Note: the PDK is modified. The flow below ran on IHP SG13G2 with a modified .lib file, in which the cells' delays, pin capacitances and power were randomly rescaled. The results are therefore not those of the original IHP SG13G2. The other PDK files (.lef, .gds, wire RC) are unchanged.

**config.mk**
```make
export PLATFORM = ihp-sg13g2
export DESIGN_NAME = bcd_seg_scan_2digit
export DESIGN_NICKNAME = d
export VERILOG_FILES = /design/src/rtl/bcd_seg_scan_2digit.sv
export SDC_FILE = /design/constraint.sdc
export NUM_CORES = 1
export LEC_CHECK = 0
export ABC_AREA = 1
export ABC_CLOCK_PERIOD_IN_PS = 900
export BUFFER_PORTS_ARGS = -buffer_cell sg13g2_buf_2
export CAP_MARGIN = 20
export CORE_ASPECT_RATIO = 1.1
export CORE_MARGIN = 20
export CORE_UTILIZATION = 30
export CTS_CLUSTER_SIZE = 4
export DETAILED_ROUTE_END_ITERATION = 16
export LIB_FILES = /design/modified/sg13g2_stdcell_typ_1p20V_25C.lib
export PLACE_DENSITY = 0.5
export REMOVE_ABC_BUFFERS = 1
export SETUP_SLACK_MARGIN = 0.4
export SYNTH_ARGS = -nofsm -noshare
export SYNTH_HDL_FRONTEND = slang
export SYNTH_SLANG_ARGS = --single-unit
```
**constraint.sdc**
```tcl
create_clock -name clk -period 0.9 [get_ports clk]
set_clock_uncertainty 0.2 [all_clocks]
set_input_delay 0.09 -clock clk [delete_from_list [all_inputs] [get_ports clk]]
set_output_delay 0.09 -clock clk [all_outputs]
set_load 0.02 [all_outputs]
```
**src/rtl/bcd_seg_scan_2digit.sv**
```systemverilog
// Two-digit multiplexed seven-segment driver fed by the binary-to-BCD encoder.
// Optional build macro LEADING_ZERO_BLANK_EN darkens the tens digit when it is 0.
module bcd_seg_scan_2digit #(
  parameter int SCAN_DIV = 1000
) (
  input  logic       clk,
  input  logic       rst_n,
  input  logic [4:0] bcd,
  input  logic       valid,
  output logic [6:0] seg,
  output logic [1:0] dig_sel,
  output logic       err
);

  localparam int            CW  = $clog2(SCAN_DIV);
  localparam logic [CW-1:0] TC  = CW'(SCAN_DIV - 1);
  localparam logic [CW-1:0] ONE = CW'(1);

  typedef enum logic [1:0] {
    S_BLANK_U = 2'd0,
    S_UNITS   = 2'd1,
    S_BLANK_T = 2'd2,
    S_TENS    = 2'd3
  } state_t;

  state_t        state;
  logic [CW-1:0] div_cnt;
  logic [4:0]    disp_reg;
  logic          have_data;

  function automatic logic [6:0] seg_decode(input logic [3:0] d);
    case (d)
      4'd0:    return 7'h3F;
      4'd1:    return 7'h06;
      4'd2:    return 7'h5B;
      4'd3:    return 7'h4F;
      4'd4:    return 7'h66;
      4'd5:    return 7'h6D;
      4'd6:    return 7'h7D;
      4'd7:    return 7'h07;
      4'd8:    return 7'h7F;
      4'd9:    return 7'h6F;
      default: return 7'h00;
    endcase
  endfunction

  // Largest displayable value is 15, so tens=1 only allows units 0..5.
  function automatic logic bcd_legal(input logic [4:0] w);
    return (w[3:0] <= 4'd9) && !(w[4] && (w[3:0] > 4'd5));
  endfunction

  function automatic logic [6:0] tens_pattern(input logic t);
`ifdef LEADING_ZERO_BLANK_EN
    return t ? 7'h06 : 7'h00;
`else
    return t ? 7'h06 : 7'h3F;
`endif
  endfunction

  // Input capture: illegal words are dropped and flagged for one cycle.
  always_ff @(posedge clk or negedge rst_n) begin
    if (!rst_n) begin
      disp_reg  <= 5'd0;
      have_data <= 1'b0;
      err       <= 1'b0;
    end else begin
      err <= valid && !bcd_legal(bcd);
      if (valid && bcd_legal(bcd)) begin
        disp_reg  <= bcd;
        have_data <= 1'b1;
      end
    end
  end

  // Scan FSM: the lit digit is snapshotted only when leaving a blank slot,
  // so a capture in the middle of a digit slot never disturbs that slot.
  always_ff @(posedge clk or negedge rst_n) begin
    if (!rst_n) begin
      state   <= S_BLANK_U;
      div_cnt <= '0;
      seg     <= 7'h00;
      dig_sel <= 2'b00;
    end else begin
      case (state)
        S_BLANK_U: begin
          state   <= S_UNITS;
          div_cnt <= '0;
          dig_sel <= 2'b01;
          seg     <= have_data ? seg_decode(disp_reg[3:0]) : 7'h00;
        end
        S_UNITS: begin
          if (div_cnt == TC) begin
            state   <= S_BLANK_T;
            div_cnt <= '0;
            dig_sel <= 2'b00;
            seg     <= 7'h00;
          end else begin
            div_cnt <= div_cnt + ONE;
          end
        end
        S_BLANK_T: begin
          state   <= S_TENS;
          div_cnt <= '0;
          dig_sel <= 2'b10;
          seg     <= have_data ? tens_pattern(disp_reg[4]) : 7'h00;
        end
        S_TENS: begin
          if (div_cnt == TC) begin
            state   <= S_BLANK_U;
            div_cnt <= '0;
            dig_sel <= 2'b00;
            seg     <= 7'h00;
          end else begin
            div_cnt <= div_cnt + ONE;
          end
        end
        default: begin
          state   <= S_BLANK_U;
          div_cnt <= '0;
          dig_sel <= 2'b00;
          seg     <= 7'h00;
        end
      endcase
    end
  end

endmodule

```
**ihp-sg13g2_excerpts/config.mk**
```make
# Excerpt of ihp-sg13g2/config.mk
# The design's config.mk overrides what is set with ?=.
export DONT_USE_CELLS += \
sg13g2_lgcp_1 \
sg13g2_sighold \
sg13g2_slgcp_1 \
sg13g2_dfrbp_2
export CORE_MARGIN ?= 17.5
export PLACE_DENSITY ?= 0.65
export MIN_ROUTING_LAYER    ?= Metal2
export MAX_ROUTING_LAYER    ?= Metal5
```
**ihp-sg13g2_excerpts/tech.lef**
```lef
# Excerpt of ihp-sg13g2/lef/sg13g2_tech.lef
LAYER Metal1
  TYPE ROUTING ;
  DIRECTION HORIZONTAL ;
  PITCH 0.42 ;
  WIDTH 0.16 ;
END Metal1
LAYER Metal2
  TYPE ROUTING ;
  DIRECTION VERTICAL ;
  PITCH 0.48 ;
  WIDTH 0.20 ;
END Metal2
LAYER Metal3
  TYPE ROUTING ;
  DIRECTION HORIZONTAL ;
  PITCH 0.42 ;
  WIDTH 0.20 ;
END Metal3
LAYER Metal4
  TYPE ROUTING ;
  DIRECTION VERTICAL ;
  PITCH 0.48 ;
  WIDTH 0.20 ;
END Metal4
LAYER Metal5
  TYPE ROUTING ;
  DIRECTION HORIZONTAL ;
  PITCH 0.42 ;
  WIDTH 0.20 ;
END Metal5
# Excerpt of ihp-sg13g2/lef/sg13g2_stdcell.lef
SITE CoreSite
  CLASS CORE ;
  SIZE 0.48 BY 3.78 ;
END CoreSite
```
**ihp-sg13g2_excerpts/setRC.tcl**
```tcl
# Excerpt of ihp-sg13g2/setRC.tcl
# kohm/um and pF/um, for estimates until the routed wires are extracted.
set_layer_rc -layer Metal2 -resistance 2.53519E-03 -capacitance 1.69121E-04
set_layer_rc -layer Metal3 -resistance 1.54329E-03 -capacitance 1.82832E-04
set_layer_rc -layer Metal4 -resistance 6.31424E-04 -capacitance 1.66454E-04
set_layer_rc -layer Metal5 -resistance 6.84051E-04 -capacitance 8.57431E-05
set_wire_rc -signal -resistance 2.07259E-03 -capacitance 1.73072E-04
set_wire_rc -clock -resistance 2.48603E-03 -capacitance 1.44812E-04
```
**ihp-sg13g2_excerpts/modified/cells.lib**
```liberty
/* Modified .lib (not the original IHP SG13G2 values) */
/* An excerpt, not the whole library; the values are the modified ones that the flow read. It holds,
   for a selection of cell families, the type with the most total area after synthesis of the first
   run. It also covers part of the worst setup path after layout of the first run. Some of that
   path's arcs have their delay table, with only the index points near the path's slews and loads.
   The other tables are samples, cut to their first index points. Other cells, attributes and tables
   are omitted. */
/* /design/modified/sg13g2_stdcell_typ_1p20V_25C.lib (modified) */
library (sg13g2_stdcell_typ_1p20V_25C) {
  delay_model : table_lookup;
  capacitive_load_unit (1,pf);
  leakage_power_unit : "1pW";
  time_unit : "1ns";
  voltage_unit : "1V";
  nom_voltage : 1.2;
  power_lut_template (POWER_7x7ds1) {
    variable_1 : input_transition_time;
    variable_2 : total_output_net_capacitance;
  }
  lu_table_template (TIMING_DELAY_7x7ds1) {
    variable_1 : input_net_transition;
    variable_2 : total_output_net_capacitance;
  }
  power_lut_template (passive_POWER_7x1ds1) {
    variable_1 : input_transition_time;
  }
  cell (sg13g2_a21oi_1) {
    area : 9.072;
    cell_leakage_power : 90.4368;
    pin (Y) {
      direction : "output";
      function : "!((A1*A2)+B1)";
      timing () {
        related_pin : "A1";
        timing_sense : negative_unate;
        timing_type : combinational;
        cell_rise (TIMING_DELAY_7x7ds1) {
          index_1 ("0.0186, 0.0966, 0.174");
          index_2 ("0.001, 0.0234");
          values ( \
            "0.0445647, 0.169768", \
            "0.0690154, 0.200604", \
            "0.0823998, 0.226529" \
          );
        }
      }
    }
    pin (A1) {
      direction : "input";
      capacitance : 0.00322489;
    }
    pin (A2) {
      direction : "input";
      capacitance : 0.00326295;
    }
    pin (B1) {
      direction : "input";
      capacitance : 0.00307977;
    }
  }
  cell (sg13g2_and3_1) {
    area : 12.7008;
    cell_leakage_power : 137.862;
    pin (X) {
      direction : "output";
      function : "(A*B*C)";
      timing () {
        related_pin : "A";
        timing_sense : positive_unate;
        timing_type : combinational;
        cell_fall (TIMING_DELAY_7x7ds1) {
          index_1 ("0.0186, 0.0966");
          index_2 ("0.001, 0.0234");
          values ( \
            "0.0380086, 0.0739368", \
            "0.0598792, 0.0967346" \
          );
        }
      }
    }
    pin (A) {
      direction : "input";
      capacitance : 0.00273858;
    }
    pin (B) {
      direction : "input";
      capacitance : 0.00271556;
    }
    pin (C) {
      direction : "input";
      capacitance : 0.00272428;
    }
  }
  cell (sg13g2_buf_1) {
    area : 7.2576;
    pin (X) {
      direction : "output";
      function : "A";
      timing () {
        related_pin : "A";
        timing_sense : positive_unate;
        timing_type : combinational;
        cell_fall (TIMING_DELAY_7x7ds1) {
          index_1 ("0.0186, 0.0966");
          index_2 ("0.001, 0.0234, 0.039");
          values ( \
            "0.0384698, 0.0787604, 0.104225", \
            "0.0624013, 0.103759, 0.129272" \
          );
        }
      }
    }
    pin (A) {
      direction : "input";
      capacitance : 0.00185598;
    }
  }
  cell (sg13g2_buf_2) {
    area : 9.072;
    pin (X) {
      direction : "output";
      function : "A";
      timing () {
        related_pin : "A";
        timing_sense : positive_unate;
        timing_type : combinational;
        cell_rise (TIMING_DELAY_7x7ds1) {
          index_1 ("0.0186, 0.0966");
          index_2 ("0.001, 0.0468");
          values ( \
            "0.0409299, 0.0921275", \
            "0.0682611, 0.120248" \
          );
        }
      }
    }
    pin (A) {
      direction : "input";
      capacitance : 0.00214779;
    }
  }
  cell (sg13g2_buf_4) {
    area : 14.5152;
    cell_leakage_power : 185.545;
    pin (X) {
      direction : "output";
      function : "A";
    }
    pin (A) {
      direction : "input";
      capacitance : 0.00303576;
    }
  }
  cell (sg13g2_dfrbpq_1) {
    area : 48.9888;
    cell_leakage_power : 495.201;
    pin (Q) {
      direction : "output";
      function : "IQ";
    }
    pin (CLK) {
      direction : "input";
      capacitance : 0.00227114;
      internal_power () {
        rise_power (passive_POWER_7x1ds1) {
          index_1 ("0.0186, 0.0966, 0.174");
          values ( \
            "0.00806416, 0.00778216, 0.00780144" \
          );
        }
      }
    }
    pin (D) {
      direction : "input";
      capacitance : 0.00116409;
    }
    pin (RESET_B) {
      direction : "input";
      capacitance : 0.00417106;
    }
    ff (IQ,IQN) {
      clear : "RESET_B'";
      clocked_on : "CLK";
      next_state : "D";
    }
  }
  cell (sg13g2_dfrbpq_2) {
    area : 50.8032;
    pin (Q) {
      direction : "output";
      function : "IQ";
      timing () {
        related_pin : "CLK";
        timing_sense : non_unate;
        timing_type : rising_edge;
        cell_rise (TIMING_DELAY_7x7ds1) {
          index_1 ("0.0186, 0.0966");
          index_2 ("0.001, 0.0468");
          values ( \
            "0.127284, 0.181826", \
            "0.155821, 0.210357" \
          );
        }
      }
    }
    pin (CLK) {
      direction : "input";
      capacitance : 0.00227883;
    }
    pin (D) {
      direction : "input";
      capacitance : 0.00116709;
    }
    pin (RESET_B) {
      direction : "input";
      capacitance : 0.00420719;
    }
    ff (IQ,IQN) {
      clear : "RESET_B'";
      clocked_on : "CLK";
      next_state : "D";
    }
  }
  cell (sg13g2_inv_1) {
    area : 5.4432;
    cell_leakage_power : 56.7029;
    pin (Y) {
      direction : "output";
      function : "!(A)";
      timing () {
        related_pin : "A";
        timing_sense : negative_unate;
        timing_type : combinational;
        cell_rise (TIMING_DELAY_7x7ds1) {
          index_1 ("0.0186, 0.0966, 0.174");
          index_2 ("0.001, 0.0234");
          values ( \
            "0.0222099, 0.0916887", \
            "0.0430201, 0.137569", \
            "0.053416, 0.173912" \
          );
        }
      }
    }
    pin (A) {
      direction : "input";
      capacitance : 0.00223661;
    }
  }
  cell (sg13g2_mux2_1) {
    area : 18.144;
    cell_leakage_power : 165.047;
    pin (X) {
      direction : "output";
      function : "(!S*A0)+(S*A1)";
      timing () {
        related_pin : "A0";
        timing_sense : positive_unate;
        timing_type : combinational;
        cell_rise (TIMING_DELAY_7x7ds1) {
          index_1 ("0.0186, 0.0966");
          index_2 ("0.001, 0.0234");
          values ( \
            "0.0590995, 0.111927", \
            "0.0856657, 0.138743" \
          );
        }
      }
    }
    pin (A0) {
      direction : "input";
      capacitance : 0.0025303;
    }
    pin (A1) {
      direction : "input";
      capacitance : 0.002625;
    }
    pin (S) {
      direction : "input";
      capacitance : 0.00459578;
    }
  }
  cell (sg13g2_nand2_1) {
    area : 7.2576;
    cell_leakage_power : 42.2477;
    pin (Y) {
      direction : "output";
      function : "!(A*B)";
      internal_power () {
        related_pin : "B";
        rise_power (POWER_7x7ds1) {
          index_1 ("0.0186, 0.0966");
          index_2 ("0.001, 0.0234, 0.039");
          values ( \
            "0.00170715, 0.00183627, 0.00181467", \
            "0.00157364, 0.00171714, 0.00172169" \
          );
        }
      }
    }
    pin (A) {
      direction : "input";
      capacitance : 0.00216445;
    }
    pin (B) {
      direction : "input";
      capacitance : 0.00223359;
    }
  }
  cell (sg13g2_nand4_1) {
    area : 10.8864;
    pin (Y) {
      direction : "output";
      function : "!(A*B*C*D)";
      timing () {
        related_pin : "A";
        timing_sense : negative_unate;
        timing_type : combinational;
        cell_fall (TIMING_DELAY_7x7ds1) {
          index_1 ("0.0186, 0.0966, 0.174");
          index_2 ("0.001, 0.0234, 0.039");
          values ( \
            "0.0394281, 0.162985, 0.247513", \
            "0.0574658, 0.185956, 0.270801", \
            "0.0701751, 0.208894, 0.294273" \
          );
        }
      }
      timing () {
        related_pin : "D";
        timing_sense : negative_unate;
        timing_type : combinational;
        cell_fall (TIMING_DELAY_7x7ds1) {
          index_1 ("0.0186, 0.0966");
          index_2 ("0.001, 0.0234");
          values ( \
            "0.0572398, 0.180014", \
            "0.0750679, 0.20009" \
          );
        }
      }
    }
    pin (A) {
      direction : "input";
      capacitance : 0.00215327;
    }
    pin (B) {
      direction : "input";
      capacitance : 0.00225775;
    }
    pin (C) {
      direction : "input";
      capacitance : 0.0022718;
    }
    pin (D) {
      direction : "input";
      capacitance : 0.00224951;
    }
  }
  cell (sg13g2_nor2_1) {
    area : 7.2576;
    cell_leakage_power : 72.1434;
    pin (Y) {
      direction : "output";
      function : "!(A+B)";
    }
    pin (A) {
      direction : "input";
      capacitance : 0.00319271;
    }
    pin (B) {
      direction : "input";
      capacitance : 0.00306501;
    }
  }
  cell (sg13g2_nor2b_2) {
    area : 12.7008;
    pin (Y) {
      direction : "output";
      function : "!(A+!B_N)";
      timing () {
        related_pin : "A";
        timing_sense : negative_unate;
        timing_type : combinational;
        cell_rise (TIMING_DELAY_7x7ds1) {
          index_1 ("0.0966, 0.174");
          index_2 ("0.001, 0.0468");
          values ( \
            "0.0472009, 0.186064", \
            "0.0567669, 0.216956" \
          );
        }
      }
    }
    pin (A) {
      direction : "input";
      capacitance : 0.00595523;
    }
    pin (B_N) {
      direction : "input";
      capacitance : 0.00281449;
    }
  }
  cell (sg13g2_o21ai_1) {
    area : 9.072;
    cell_leakage_power : 63.32;
    pin (Y) {
      direction : "output";
      function : "!((A1+A2)*B1)";
      timing () {
        related_pin : "A1";
        timing_sense : negative_unate;
        timing_type : combinational;
        cell_rise (TIMING_DELAY_7x7ds1) {
          index_1 ("0.0186, 0.0966, 0.174");
          index_2 ("0.001, 0.0234");
          values ( \
            "0.0534732, 0.178902", \
            "0.0762786, 0.204826", \
            "0.0911072, 0.227012" \
          );
        }
      }
      internal_power () {
        related_pin : "B1";
        rise_power (POWER_7x7ds1) {
          index_1 ("0.0186, 0.0966, 0.174");
          index_2 ("0.001, 0.0234");
          values ( \
            "0.0012946, 0.00168719", \
            "0.00117737, 0.00150676", \
            "0.00129071, 0.00139619" \
          );
        }
      }
    }
    pin (A1) {
      direction : "input";
      capacitance : 0.00310183;
    }
    pin (A2) {
      direction : "input";
      capacitance : 0.00307335;
    }
    pin (B1) {
      direction : "input";
      capacitance : 0.00295286;
    }
  }
  cell (sg13g2_or2_1) {
    area : 9.072;
    cell_leakage_power : 72.3838;
    pin (X) {
      direction : "output";
      function : "(A+B)";
      timing () {
        related_pin : "A";
        timing_sense : positive_unate;
        timing_type : combinational;
        cell_rise (TIMING_DELAY_7x7ds1) {
          index_1 ("0.0186, 0.0966, 0.174");
          index_2 ("0.001, 0.0234, 0.039");
          values ( \
            "0.062567, 0.135799, 0.184009", \
            "0.103819, 0.177631, 0.225901", \
            "0.130422, 0.205199, 0.253423" \
          );
        }
      }
    }
    pin (A) {
      direction : "input";
      capacitance : 0.00222187;
    }
    pin (B) {
      direction : "input";
      capacitance : 0.00206741;
    }
  }
  cell (sg13g2_xnor2_1) {
    area : 14.5152;
    cell_leakage_power : 155.814;
    pin (Y) {
      direction : "output";
      function : "!(A^B)";
      timing () {
        related_pin : "A";
        timing_sense : non_unate;
        timing_type : combinational;
        cell_rise (TIMING_DELAY_7x7ds1) {
          index_1 ("0.0186, 0.0966, 0.174");
          index_2 ("0.001, 0.0234");
          values ( \
            "0.0369893, 0.126762", \
            "0.0557177, 0.148636", \
            "0.0673521, 0.16753" \
          );
        }
      }
    }
    pin (A) {
      direction : "input";
      capacitance : 0.00455365;
    }
    pin (B) {
      direction : "input";
      capacitance : 0.00412153;
    }
  }
}
```
# results with the modified .lib
======== Yosys cells after proc, flatten, opt, wreduce, memory -nomap -nowiden ========
Memory sizes are Yosys's and may differ from the RTL's.
Index checks and enable logic that the tools add are counted.
word-level totals
  logic and storage cells ................. 39
  memories kept ........................... 1
  bits in registers ....................... 28
  output and inout bits ................... 10
  bits of input ports ..................... 8
  bits in read-only memories .............. 112
operators by class
  equal/unequal tests ..................... 7
  add/sub/neg operators ................... 1
  magnitude comparators ................... 2
  mux-type cells .......................... 11
  reductions and logical operators ........ 10
memory list
  memory            words  bits a word  read ports  clocked after Yosys merged registers in  write ports  line  source
  (name not given)  16     7            1           0                                        0            32    case (d)
operators with widths
  kind                                                                  number
  7-bit case mux with 3 select lines                                    1
  10-bit case mux with 2 select lines                                   1
  7-bit 2-to-1 mux                                                      2
  6-bit 2-to-1 mux                                                      2
  10-bit by 1-bit adder with 10-bit output, second input constant       1
  10-bit == test, second input constant                                 1
  10-bit 2-to-1 mux                                                     1
  2-bit case mux with 4 select lines                                    1
  2-bit case mux with 3 select lines                                    1
  2-bit == test, second input constant                                  2
  4-bit by 3-bit > comparator with 1-bit output, second input constant  1
  4-bit less-or-equal comparator, second input constant                 1
  1-bit logical AND                                                     4
  2-bit 2-to-1 mux                                                      2
  2-bit != test, second input constant                                  2
  2-bit OR reduction                                                    2
  2-bit by 1-bit == test with 1-bit output, second input constant       1
  1-bit logical NOT                                                     2
  2-bit logical NOT                                                     1
  2-bit by 1-bit != test with 1-bit output, second input constant       1
  2-bit AND reduction                                                   1

======== Longest topological paths before layout ========
Gate-level depths: netlist of the first run.
  depth after elaboration ................. 6
  gate-level depth with buffers ........... 8

======== Worst setup path before layout of the first run ========
Ideal clock, no wire load.
  path kind ............................... reg2reg
  from .................................... register div_cnt[0]
  to ...................................... register seg[0]
  library setup time ...................... 91 ps
  period minus slack after synthesis ...... 836 ps
  data arrival time ....................... 545 ps
  stages on the path, launching flop included .. 9
  setup slack ............................. 64 ps
  cell sequence ........................... dfrbpq_1 > nand3_1 > nor2_1 > nand3b_1 > nand2_1 > inv_2 > buf_4 > nand2_1 > nand3_1
on the way
  cells in the longest elaborated chain, start to end .. 2
RTL lines
  element                                             line     source
  start: declaration                                  27       logic [CW-1:0] div_cnt;
  start signal: assignment                            98       div_cnt <= div_cnt + ONE;
  start signal: assignment                            114      div_cnt <= div_cnt + ONE;
  10-bit == test                                      92, 108
  2-bit by 1-bit != test with 1-bit output (no line)  --
  end signal: assignment                              89       seg <= have_data ? seg_decode(disp_reg[3:0]) : 7'h00;
  end signal: assignment                              105      seg <= have_data ? tens_pattern(disp_reg[4]) : 7'h00;
  end: declaration                                    10       output logic [6:0] seg,
Every way passes these cells.
A chain may end at the register's enable or synchronous reset.

======== Worst setup path in the final report of the first run ========
  from .................................... register div_cnt[1]
  to ...................................... register div_cnt[7]
on the way
  cells in the longest elaborated chain, start to end .. 3
  elaborated cells on any way between the ends .. 4
  classes of those cells .................. 1 x add/sub; 1 x eq/ne; 2 x mux
RTL lines
  element                                                                     line     source
  10-bit by 1-bit adder with 10-bit output or 10-bit == test (tied branches)  --
  10-bit 2-to-1 mux (*)                                                       92, 108
  10-bit case mux with 2 select lines (*)                                     84       case (state)
Mark *: on every way between the ends. The rest lies on a longest branch, timed or not.

======== Use of the excerpt's cells after synthesis of the first run ========
instances and area
  cell type        number  area (um^2)
  dfrbpq_1         28      1,371.7
  nand2_1          21      152.4
  o21ai_1          15      136.1
  mux2_1           5       90.7
  inv_1            16      87.1
  nand4_1          4       43.5
  nor2_1           6       43.5
  xnor2_1          2       29.0
  a21oi_1          3       27.2
  and3_1           2       25.4
  buf_4            1       14.5
  nor2b_2          1       12.7
  buf_2            1       9.1
  or2_1            1       9.1
  buf_1            1       7.3
  other types (8)  27      252.2
  all cells        134     2,311.5

======== Slew, load and delay along the final worst setup path of the first run ========
Loads are pin plus wire capacitance. Wire resistance can move a delay away from a plain table lookup.
start of the path
  path kind ............................... reg2reg
  launch clock arrival .................... 0.1322 ns
arc by arc
  cell type  timing arc  transitions   input wire delay (ns)  input slew (ns)  fanout  load (pF)  arc delay (ns)  output arrival (ns)
  dfrbpq_2   CLK to Q    rise to rise  0.0000                 0.0319           3       0.0115     0.1445          0.2768
  nand4_1    D to Y      rise to fall  0.0002                 0.0283           2       0.0110     0.1140          0.3910
  nor2b_2    A to Y      fall to rise  0.0002                 0.1038           3       0.0093     0.0735          0.4646
  buf_2      A to X      rise to rise  0.0001                 0.0626           3       0.0119     0.0686          0.5333
  nand4_1    A to Y      rise to fall  0.0001                 0.0266           2       0.0068     0.0732          0.6067
  buf_1      A to X      fall to fall  0.0000                 0.0761           1       0.0026     0.0591          0.6658
  buf_1      A to X      fall to fall  0.0000                 0.0151           1       0.0039     0.0426          0.7084
  and3_1     A to X      fall to fall  0.0000                 0.0160           1       0.0045     0.0428          0.7512
end of the path
  data arrival time ....................... 0.7513 ns
  data required time ...................... 0.7506 ns
  setup slack ............................. -0.0006 ns

# results with the modified .lib
==> results of run 1 <==
## stage by stage
stage / setup slack, ns / area [sq um] / utilization / power, mW / setup TNS [ns]
2_1_floorplan: 0.07133 / 2281 / - / 1.386 / 0
3_3_place_gp: 0.03190 / 2547 / 0.3508 / 1.451 / 0
3_5_place_dp: 0.01943 / 2547 / 0.3508 / 1.454 / 0
4_1_cts: 0.02002 / 3092 / 0.4258 / 1.899 / 0
5_1_grt: -0.05265 / 3222 / 0.4438 / 1.966 / -0.1501
6_report: -0.0006321 / 3222 / 0.4438 / 1.881 / -0.0006321
## per-layer routing
metal | share of wire | GRT usage | wire, um
Metal5 | 0 | 0 | 0
Metal4 | 0.0047 | 0 | 19
Metal3 | 0.40 | 0.05343 | 1616
Metal2 | 0.60 | 0.08966 | 2410
## repair_timing
action	CTS	global route
hold endpoints to repair	13	10
endpoints found under the setup margin	37	44
setup buffers	18	10
resized for setup	49	17
pin swaps	6	8
## synthesized netlist by cell type, drive strengths merged
cell    instances  area [sq um]
dfrbpq         28          1372
nand2          22         163.3
inv            17         94.35
o21ai          15         136.1
nand3          14         127.0
nand2b          6         54.43
nor2            6         43.55
mux2            5         90.72
nand4           4         43.55
a21oi           3         27.22
buf             3         30.84
nor2b           3         30.84
and3            2         25.40
xnor2           2         29.03
a21o            1         12.70
and2            1         9.072
nand3b          1         12.70
or2             1         9.072
## where the power goes
group	switching [mW]	internal (mW)
Clock	0.222	0.160
Combinational	0.0919	0.108
Sequential	0.0302	1.27
Total	0.344	1.54
## logic make-up (layout without fill, tap and decap cells)
logic type / after synthesis / count (layout) / share of synthesized area
DFF: 28 / 28 / 0.5934
xor gates and xnor gates: 2 / 2 / 0.01256
buffers and inverters: 20 / 82 / 0.05416
muxes: 5 / 5 / 0.03925
and+or+nand+nor: 60 / 60 / 0.2245
AOI/OAI and AO/OA: 19 / 19 / 0.07614
## final cells by class
type	instances	area (sq um)	area share
sequential	28	1395	0.4330
multi-input combinational	86	878.2	0.2725
timing repair buffer	60	772.9	0.2399
inverter	17	103.4	0.03209
clock buffer	5	72.58	0.02252
## tightest hold or removal path, stage by stage
cell,delay (ns)
sg13g2_buf_2,0.04
sg13g2_nand2_1,0.02
sg13g2_inv_1,0.02
## worst paths after layout
path | end | slack (ns) | cells after the start
worst max-delay path | div_cnt[7] | -0.0006 | 7
worst min-delay path | err | -0.13 | 3
worst max register to register | div_cnt[7] | -0.0006 | 7
worst min register to register | have_data | 0.01 | 1
max in group asynchronous | dig_sel[1] | 0.42 | 2
min in group asynchronous | disp_reg[1] | -0.08 | 1
## cell usage in the layout, fill, tap and decap left out, drive strengths merged
cell type	count
nand2	22
nor2	6
nand3	14
or2	1
nand3b	1
nor2b	3
dfrbpq	28
and2	1
nand4	4
o21ai	15
and3	2
a21oi	3
nand2b	6
a21o	1
mux2	5
inv	17
xnor2	2
buf	65
==> flow_summary.json, run 1 <==
{
  "clock_tree.htree_level_count": 2,
  "synthesis.area_sq_mm": 0.002312,
  "critical_path_class": "register to register",
  "antenna_found_initial": 0,
  "grt_pass1_wl_um": 6386,
  "dr.pass1.iters": 4,
  "detail_route.iter0.violations": 33,
  "finalWorstPathRequiredPeriod_ns": 0.9006,
  "core_area_sq_mm": 0.007261,
  "clock_path_buffers": 2,
  "worstPathRequired_ns": 0.75,
  "globalRoute.totalOverflow": 0,
  "worst_skew_late_latency_ns": 0.13,
  "worstHoldStart": "valid",
  "tightest_slew_ns": 0.1223,
  "finalSetupViolCount": 1,
  "grt_setup_unrepaired": "true",
  "whs_ns": -0.1302,
  "critical_path.slowest_cell": "sg13g2_dfrbpq_2",
  "drive_above_1_share": 0.3724,
  "fill_cells": 451,
  "hold_class": "input port to register",
  "largest_reg_flops": 10,
  "postRouteAntennaNets": 0,
  "final_net_count": 206,
  "maxSlewViolCount": 0,
  "synth_seq_area_share": 0.5934,
  "ios": 18,
  "setup_ws_final_ns": -0.0006321,
  "grt_pass1_vias": 1094,
  "synthToLayoutAreaGrowth_pct": 39.40,
  "worst_setup_path_end_kind": "register",
  "grt.total_usage": 0.03459,
  "vias": 1042,
  "ir_drop_v": 0.006476,
  "clock_tree.root_cell": "sg13g2_buf_4",
  "globalplace.congestion": 0.4783,
  "timing.max_slew.rel_slack": 0.9512,
  "cts_made_buffers": 5,
  "timing.critical_path.cells": "nand4_1 -> nor2b_2 -> buf_2 -> nand4_1 -> buf_1 -> buf_1 -> and3_1",
  "worst_path_largest_cell_delay_ns": 0.14,
  "dieArea_sq_mm": 0.01634,
  "synth_cells": 134,
  "failed_checks": "negative hold slack, negative setup slack",
  "fanout_violations": 0,
  "detailedPlacementHpwl_um": 2988,
  "avg_inst_size_synth_sq_um": 17.25,
  "initial_core_util": 0.3183,
  "hold_viol": 16,
  "critical_path_source_type": "register",
  "post-route-drc-count": 0,
  "final_cells": 196,
  "tapcell_count": 0,
  "fmax_mhz": 1110,
  "timing.critical_path.buf_inv": 3,
  "max_cap_viol": 0,
  "power.leakage_nw": 182.5,
  "die_width_um": 123.7,
  "number_of_different_library_cells_in_the_post_synthesis_netlist": 23,
  "place.detailed.instances": 163,
  "die_height_um": 132.1,
  "post_dr_vias_cell": 5.316,
  "synth-seq-cells": 28,
  "critical_path_arrival_ns": 0.75,
  "clock_sinks": 28,
  "place.port_buffers": 17,
  "tritoncts": "done",
  "totalWireLength_um": 4046,
  "largest_driver_fanout_on_the_critical_path": 3,
  "n_antenna_cell": 0,
  "synth-warning-count": 1,
  "routed_wire_length_per_instance_um": 20.64,
  "post-route-period-util": 1.001,
  "grt_max_degree": 9,
  "cp_top_family": "simple AND/OR/NAND/NOR gates",
  "clk_pin_slew_worst_paths_ns": 0.03,
  "critical_path.startpoint": "div_cnt[1]",
  "cellPowerDensity_mw_per_mm2": 583.6,
  "core.rowCount": 23,
  "status": "finished with violations",
  "r2r-start": "div_cnt[1]"
}
Power figures use the tool's default switching activity.
==> inputs of run 2 (changes only) <==
--- a/config.mk
+++ b/config.mk
@@ -9,12 +9,13 @@
 export ABC_CLOCK_PERIOD_IN_PS = 900
 export BUFFER_PORTS_ARGS = -buffer_cell sg13g2_buf_2
 export CAP_MARGIN = 20
-export CORE_ASPECT_RATIO = 1.1
+export CORE_ASPECT_RATIO = 1.75
 export CORE_MARGIN = 20
 export CORE_UTILIZATION = 30
 export CTS_CLUSTER_SIZE = 4
 export DETAILED_ROUTE_END_ITERATION = 16
 export LIB_FILES = /design/modified/sg13g2_stdcell_typ_1p20V_25C.lib
+export MAX_ROUTING_LAYER = Metal4
 export PLACE_DENSITY = 0.5
 export REMOVE_ABC_BUFFERS = 1
 export SETUP_SLACK_MARGIN = 0.4
# results with the modified .lib
==> flow_summary.json, run 2 (same netlist as run 1, synthesis figures left out) <==
{
  "status": "finished with violations",
  "failed_checks": "negative hold slack",
  "die_height_um": 156.1,
  "worst_skew_late_latency_ns": 0.14,
  "timing.critical_path.cells": "nand4_1 -> nor2b_2 -> nand4_1 -> nor2_1 -> nor2_2",
  "post-route-drc-count": 0,
  "initial_core_util": 0.3100,
  "setup.reg_to_reg.worst_slack_ns": 0.03,
  "final_core_util": 0.4273,
  "hold_class": "input port to register",
  "worst_setup_path_end_kind": "register",
  "worst_path_largest_cell_delay_ns": 0.15,
  "final_cells": 195,
  "critical_path_source_type": "register",
  "sum_of_internal_switching_and_leakage_power_mw": 1.896,
  "clock_tree.root_cell": "sg13g2_buf_4",
  "detail_route.wirelength.metal2_um": 2713,
  "core_area_sq_mm": 0.007457,
  "length_in_cells_of_the_worst_reg_to_reg_path": 5,
  "clock_tree.htree_level_count": 2,
  "clock_sinks": 28,
  "post_dr_vias_cell": 5.277,
  "hold_viol": 9,
  "commonest_non_fill_non_tap_cells_in_the_layout": "sg13g2_buf_1 (31), sg13g2_o21ai_1 (15), sg13g2_dfrbpq_1 (15)",
  "tightest_slew_ns": 0.1256,
  "totalWireLength_um": 4275,
  "grt_setup_unrepaired": "true",
  "critical_path_class": "register to register",
  "grt_max_degree": 8,
  "fanout_violations": 0,
  "power.leakage_nw": 192.7,
  "critical_path.slowest_cell": "sg13g2_dfrbpq_2",
  "grt_pass1_wl_um": 6818,
  "detail_route.iter0.violations": 69,
  "vias": 1029,
  "grt.total_usage": 0.05455,
  "clk_pin_slew_worst_paths_ns": 0.04,
  "drive_above_1_share": 0.3487,
  "place.port_buffers": 17,
  "termination_of_the_worst_setup_path": "div_cnt[9]",
  "finalWorstPathRequiredPeriod_ns": 0.8718,
  "worst_r2r_endpoint": "div_cnt[9]",
  "post-route-period-util": 0.9686,
  "ir_drop_v": 0.007899,
  "dieArea_sq_mm": 0.01660,
  "tritoncts": "done",
  "antenna_found_initial": 0,
  "place.detailed.instances": 165,
  "critical_path.startpoint": "div_cnt[3]",
  "clock_path_buffers": 2,
  "dr.pass1.iters": 4,
  "fmax_mhz": 1147,
  "cts_made_buffers": 5,
  "core.rowCount": 30,
  "crit_path_frequent_cell": "sg13g2_nand4_1",
  "tapcell_count": 0,
  "final_net_count": 205,
  "finalSetupViolCount": 0,
  "globalplace.congestion": 0.6063,
  "detail_route_metal4_wl_um": 68,
  "timing.max_slew.rel_slack": 0.9499,
  "detailedPlacementHpwl_um": 3045,
  "n_antenna_cell": 0,
  "globalRoute.totalOverflow": 0,
  "die_width_um": 106.4,
  "largest_reg_flops": 10,
  "synthToLayoutAreaGrowth_pct": 37.83,
  "routed-wl-metal3_um": 1494,
  "grt_pass1_vias": 1084,
  "worstPathRequired_ns": 0.75,
  "mostFrequentLayoutCell": "sg13g2_buf_1",
  "routed_wire_length_per_instance_um": 21.92,
  "r2r-start": "div_cnt[3]",
  "max_cap_viol": 0,
  "largest_driver_fanout_on_the_critical_path": 4,
  "maxSlewViolCount": 0,
  "whs_ns": -0.1365,
  "cellPowerDensity_mw_per_mm2": 595.2,
  "ios": 18,
  "critical_path_arrival_ns": 0.72,
  "postRouteAntennaNets": 0
}
[run 2: metal layers]
layer   global-route usage  share of wire
Metal2              0.1124           0.63
Metal3             0.05203           0.35
Metal4                   0          0.016
Metal5                   -              0
[run 2: repair_timing]
action                                 in CTS  in global routing
setup buffers                              17                  8
resized for setup                          45                 17
endpoints found under the hold margin      10                  9
setup endpoints to repair                  37                 47
pin swaps                                   6                  9
[run 2: per-stage QoR]
stage	setup WS (ns)	hold slack [ns]	area, sq um	TNS, ns
after CTS	0.06037	-0.1391	3068	0
final	0.02823	-0.1365	3186	0
after detailed placement	0.003582	0.003024	2558	0
after global placement	0.02993	0.001819	2558	0
after global routing	-0.02595	-0.1411	3186	-0.06814
after floorplan	0.07133	-0.04624	2281	0
[run 2: critical path, delay by kind of cell (launching register included)]
kind	cells	cell delay, ns
flops	1	0.15
simple gates	5	0.43
[run 2: power breakdown]
group	switching, mW	total (mW)	internal [mW]
combinational	0.0942	0.204	0.110
clock	0.234	0.395	0.161
sequential	0.0299	1.30	1.27
total	0.359	1.90	1.54
[run 2: how the worst min path moves through the flow]
stage                     cells after the start        from          to
after floorplan                               2       valid         err
after global placement                        1   have_data   have_data
after detailed placement                      2  dig_sel[1]  dig_sel[1]
after CTS                                     3       valid         err
after global routing                          3       valid         err
final                                         3       valid         err
[run 2: final cells by class]
type | count | area, sq um
Clock buffer | 5 | 72.58
Inverter | 17 | 107.1
Sequential cell | 28 | 1395
Timing Repair Buffer | 59 | 745.7
Fill cell | 468 | 4271
Multi-Input combinational cell | 86 | 865.5
==> inputs of run 3 (changes only) <==
--- a/config.mk
+++ b/config.mk
@@ -6,7 +6,7 @@
 export NUM_CORES = 1
 export LEC_CHECK = 0
 export ABC_AREA = 1
-export ABC_CLOCK_PERIOD_IN_PS = 900
+export ABC_CLOCK_PERIOD_IN_PS = 800
 export BUFFER_PORTS_ARGS = -buffer_cell sg13g2_buf_2
 export CAP_MARGIN = 20
 export CORE_ASPECT_RATIO = 1.75
@@ -16,7 +16,7 @@
 export DETAILED_ROUTE_END_ITERATION = 16
 export LIB_FILES = /design/modified/sg13g2_stdcell_typ_1p20V_25C.lib
 export MAX_ROUTING_LAYER = Metal4
-export PLACE_DENSITY = 0.5
+export PLACE_DENSITY = 0.51
 export REMOVE_ABC_BUFFERS = 1
 export SETUP_SLACK_MARGIN = 0.4
 export SYNTH_ARGS = -nofsm -noshare
==> constraint.sdc (replaced) <==
create_clock -name clk -period 0.8 [get_ports clk]
set_clock_uncertainty 0.2 [all_clocks]
set_input_delay 0.08 -clock clk [delete_from_list [all_inputs] [get_ports clk]]
set_output_delay 0.08 -clock clk [all_outputs]
set_load 0.02 [all_outputs]
# results with the modified .lib
==> flow_summary.json, run 3 (same netlist as run 1, synthesis figures left out) <==
{
  "ios": 18,
  "failed_checks": "negative hold slack, negative setup slack",
  "initial_core_util": 0.3100,
  "max_cap_viol": 0,
  "worst_setup_path_end_kind": "register",
  "final_net_count": 217,
  "totalWireLength_um": 4329,
  "final_cells": 207,
  "clock_tree.root_cell": "sg13g2_buf_4",
  "grt_util_metal4": 0,
  "routed_wire_length_per_instance_um": 20.91,
  "postRouteAntennaNets": 0,
  "globalRoute.totalOverflow": 0,
  "cts_made_buffers": 5,
  "design_area_sq_mm": 0.003377,
  "clock_tree.htree_level_count": 2,
  "timing.critical_path.cells": "nand3_1 -> buf_1 -> buf_1 -> buf_1 -> buf_2 -> nand2_2 -> inv_2 -> o21ai_1 -> inv_1",
  "dr.pass1.iters": 4,
  "worst_skew_late_latency_ns": 0.13,
  "drive_above_1_share": 0.3527,
  "synthToLayoutAreaGrowth_pct": 46.08,
  "timing.max_slew.rel_slack": 0.9522,
  "status": "finished with violations",
  "grt.total_usage": 0.05544,
  "cellPowerDensity_mw_per_mm2": 632.0,
  "power.leakage_nw": 186.0,
  "clk_pin_slew_worst_paths_ns": 0.03,
  "core.rowCount": 30,
  "largest_reg_flops": 10,
  "tightest_slew_ns": 0.1199,
  "grt_pass1_vias": 1121,
  "grtUsagemetal3": 0.05203,
  "place_area_sq_mm": 0.002665,
  "globalplace.congestion": 0.6089,
  "die_height_um": 156.1,
  "n_antenna_cell": 0,
  "fanout_violations": 0,
  "mostFrequentLayoutCell": "sg13g2_buf_1",
  "tritoncts": "done",
  "ir_drop_v": 0.006491,
  "place.detailed.instances": 179,
  "hold_viol": 35,
  "place.port_buffers": 17,
  "dieArea_sq_mm": 0.01660,
  "grt.busiest_layer": "Metal2",
  "grt_max_degree": 9,
  "largest_driver_fanout_on_the_critical_path": 3,
  "timing.critical_path.buf_inv": 6,
  "critical_path_arrival_ns": 0.72,
  "clock_path_buffers": 2,
  "finalWorstPathRequiredPeriod_ns": 0.8700,
  "worst_path_largest_cell_delay_ns": 0.15,
  "crit_path_frequent_cell": "sg13g2_buf_1",
  "worstPathRequired_ns": 0.65,
  "fmax_mhz": 1149,
  "post_dr_vias_cell": 5.082,
  "vias": 1052,
  "commonest_non_fill_non_tap_cells_in_the_layout": "sg13g2_buf_1 (36), sg13g2_buf_8 (22), sg13g2_dfrbpq_1 (17)",
  "detailedPlacementHpwl_um": 3290,
  "setup_ws_final_ns": -0.07000,
  "tapcell_count": 0,
  "grt_setup_unrepaired": "true",
  "whs_ns": -0.1409,
  "globalRoutemetal2Util": 0.1154,
  "post-route-drc-count": 0,
  "maxSlewViolCount": 0,
  "critical_path_source_type": "register",
  "sum_of_internal_switching_and_leakage_power_mw": 2.134,
  "die_width_um": 106.4,
  "fill_cells": 459,
  "grt_pass1_wl_um": 7027,
  "core_area_sq_mm": 0.007457,
  "post-route-period-util": 1.088,
  "hold_class": "input port to register",
  "detail_route.iter0.violations": 38,
  "final_core_util": 0.4528,
  "cp_top_family": "buffers and inverters",
  "finalSetupViolCount": 16,
  "clock_sinks": 28,
  "critical_path_class": "register to register",
  "antenna_found_initial": 0,
  "critical_path.slowest_cell": "sg13g2_dfrbpq_2"
}
[run 3: cell count changes in the layout (fill, tap and decap cells not counted), sizes merged]
cell  delta
buf     +12
[run 3: layout make-up]
class                   instances  area (sq um)  area share
repair buffers                 71         939.9      0.2783
multi-input cells              86         865.5      0.2563
clock buffers                   5         72.58     0.02149
flip-flops and latches         28          1392      0.4121
inverters                      17         107.1     0.03170
[run 3: path summary, 6_finish.rpt]
check	from	to	slack, ns	cells past startpoint
max in group asynchronous	rst_n	disp_reg[1]	0.41	2
min in group asynchronous	rst_n	err	-0.09	1
worst max-delay path	div_cnt[2]	div_cnt[3]	-0.07	9
worst min register to register	disp_reg[4]	disp_reg[4]	0.04	1
worst min-delay path	valid	err	-0.14	3
worst max register to register	div_cnt[2]	div_cnt[3]	-0.07	9
[run 3: worst register-to-register path, stage by stage (launching register included)]
cell and delay (ns):
sg13g2_dfrbpq_2 0.15, sg13g2_nand3_1 0.07, sg13g2_buf_1 0.06, sg13g2_buf_1 0.05, sg13g2_buf_1 0.04, sg13g2_buf_2 0.05
sg13g2_nand2_2 0.02, sg13g2_inv_2 0.02, sg13g2_o21ai_1 0.07, sg13g2_inv_1 0.04
[run 3: through the flow]
| step | TNS, ns | worst slack [ns] |
|---|---|---|
| detailed placement | -0.7299 | -0.06215 |
| floorplan | -0.1656 | -0.02867 |
| global placement | -0.3864 | -0.03532 |
| global route | -1.411 | -0.1310 |
| finish | -0.3444 | -0.07000 |
| CTS | -0.4846 | -0.05460 |
[run 3: repair_timing]
action                                  in CTS  in global routing
gates cloned                                 0                  0
endpoints found under the setup margin      62                 38
pin swaps                                    6                  6
endpoints found under the hold margin       35                 35
setup buffers                               20                  3
gates resized for setup                     65                 10
[run 3: layer usage]
metal	vias to the layer above	share of wire	routed length (um)
Metal5	-	0	0
Metal4	0	0.013	57
Metal3	6	0.36	1541
Metal2	432	0.63	2731
Metal1	614	-	-
[run 3: power by group]
part	switching [mW]	internal [mW]	total (mW)
sequential	0.0281	1.43	1.45
combinational	0.114	0.142	0.256
clock	0.244	0.180	0.424
total	0.386	1.75	2.13
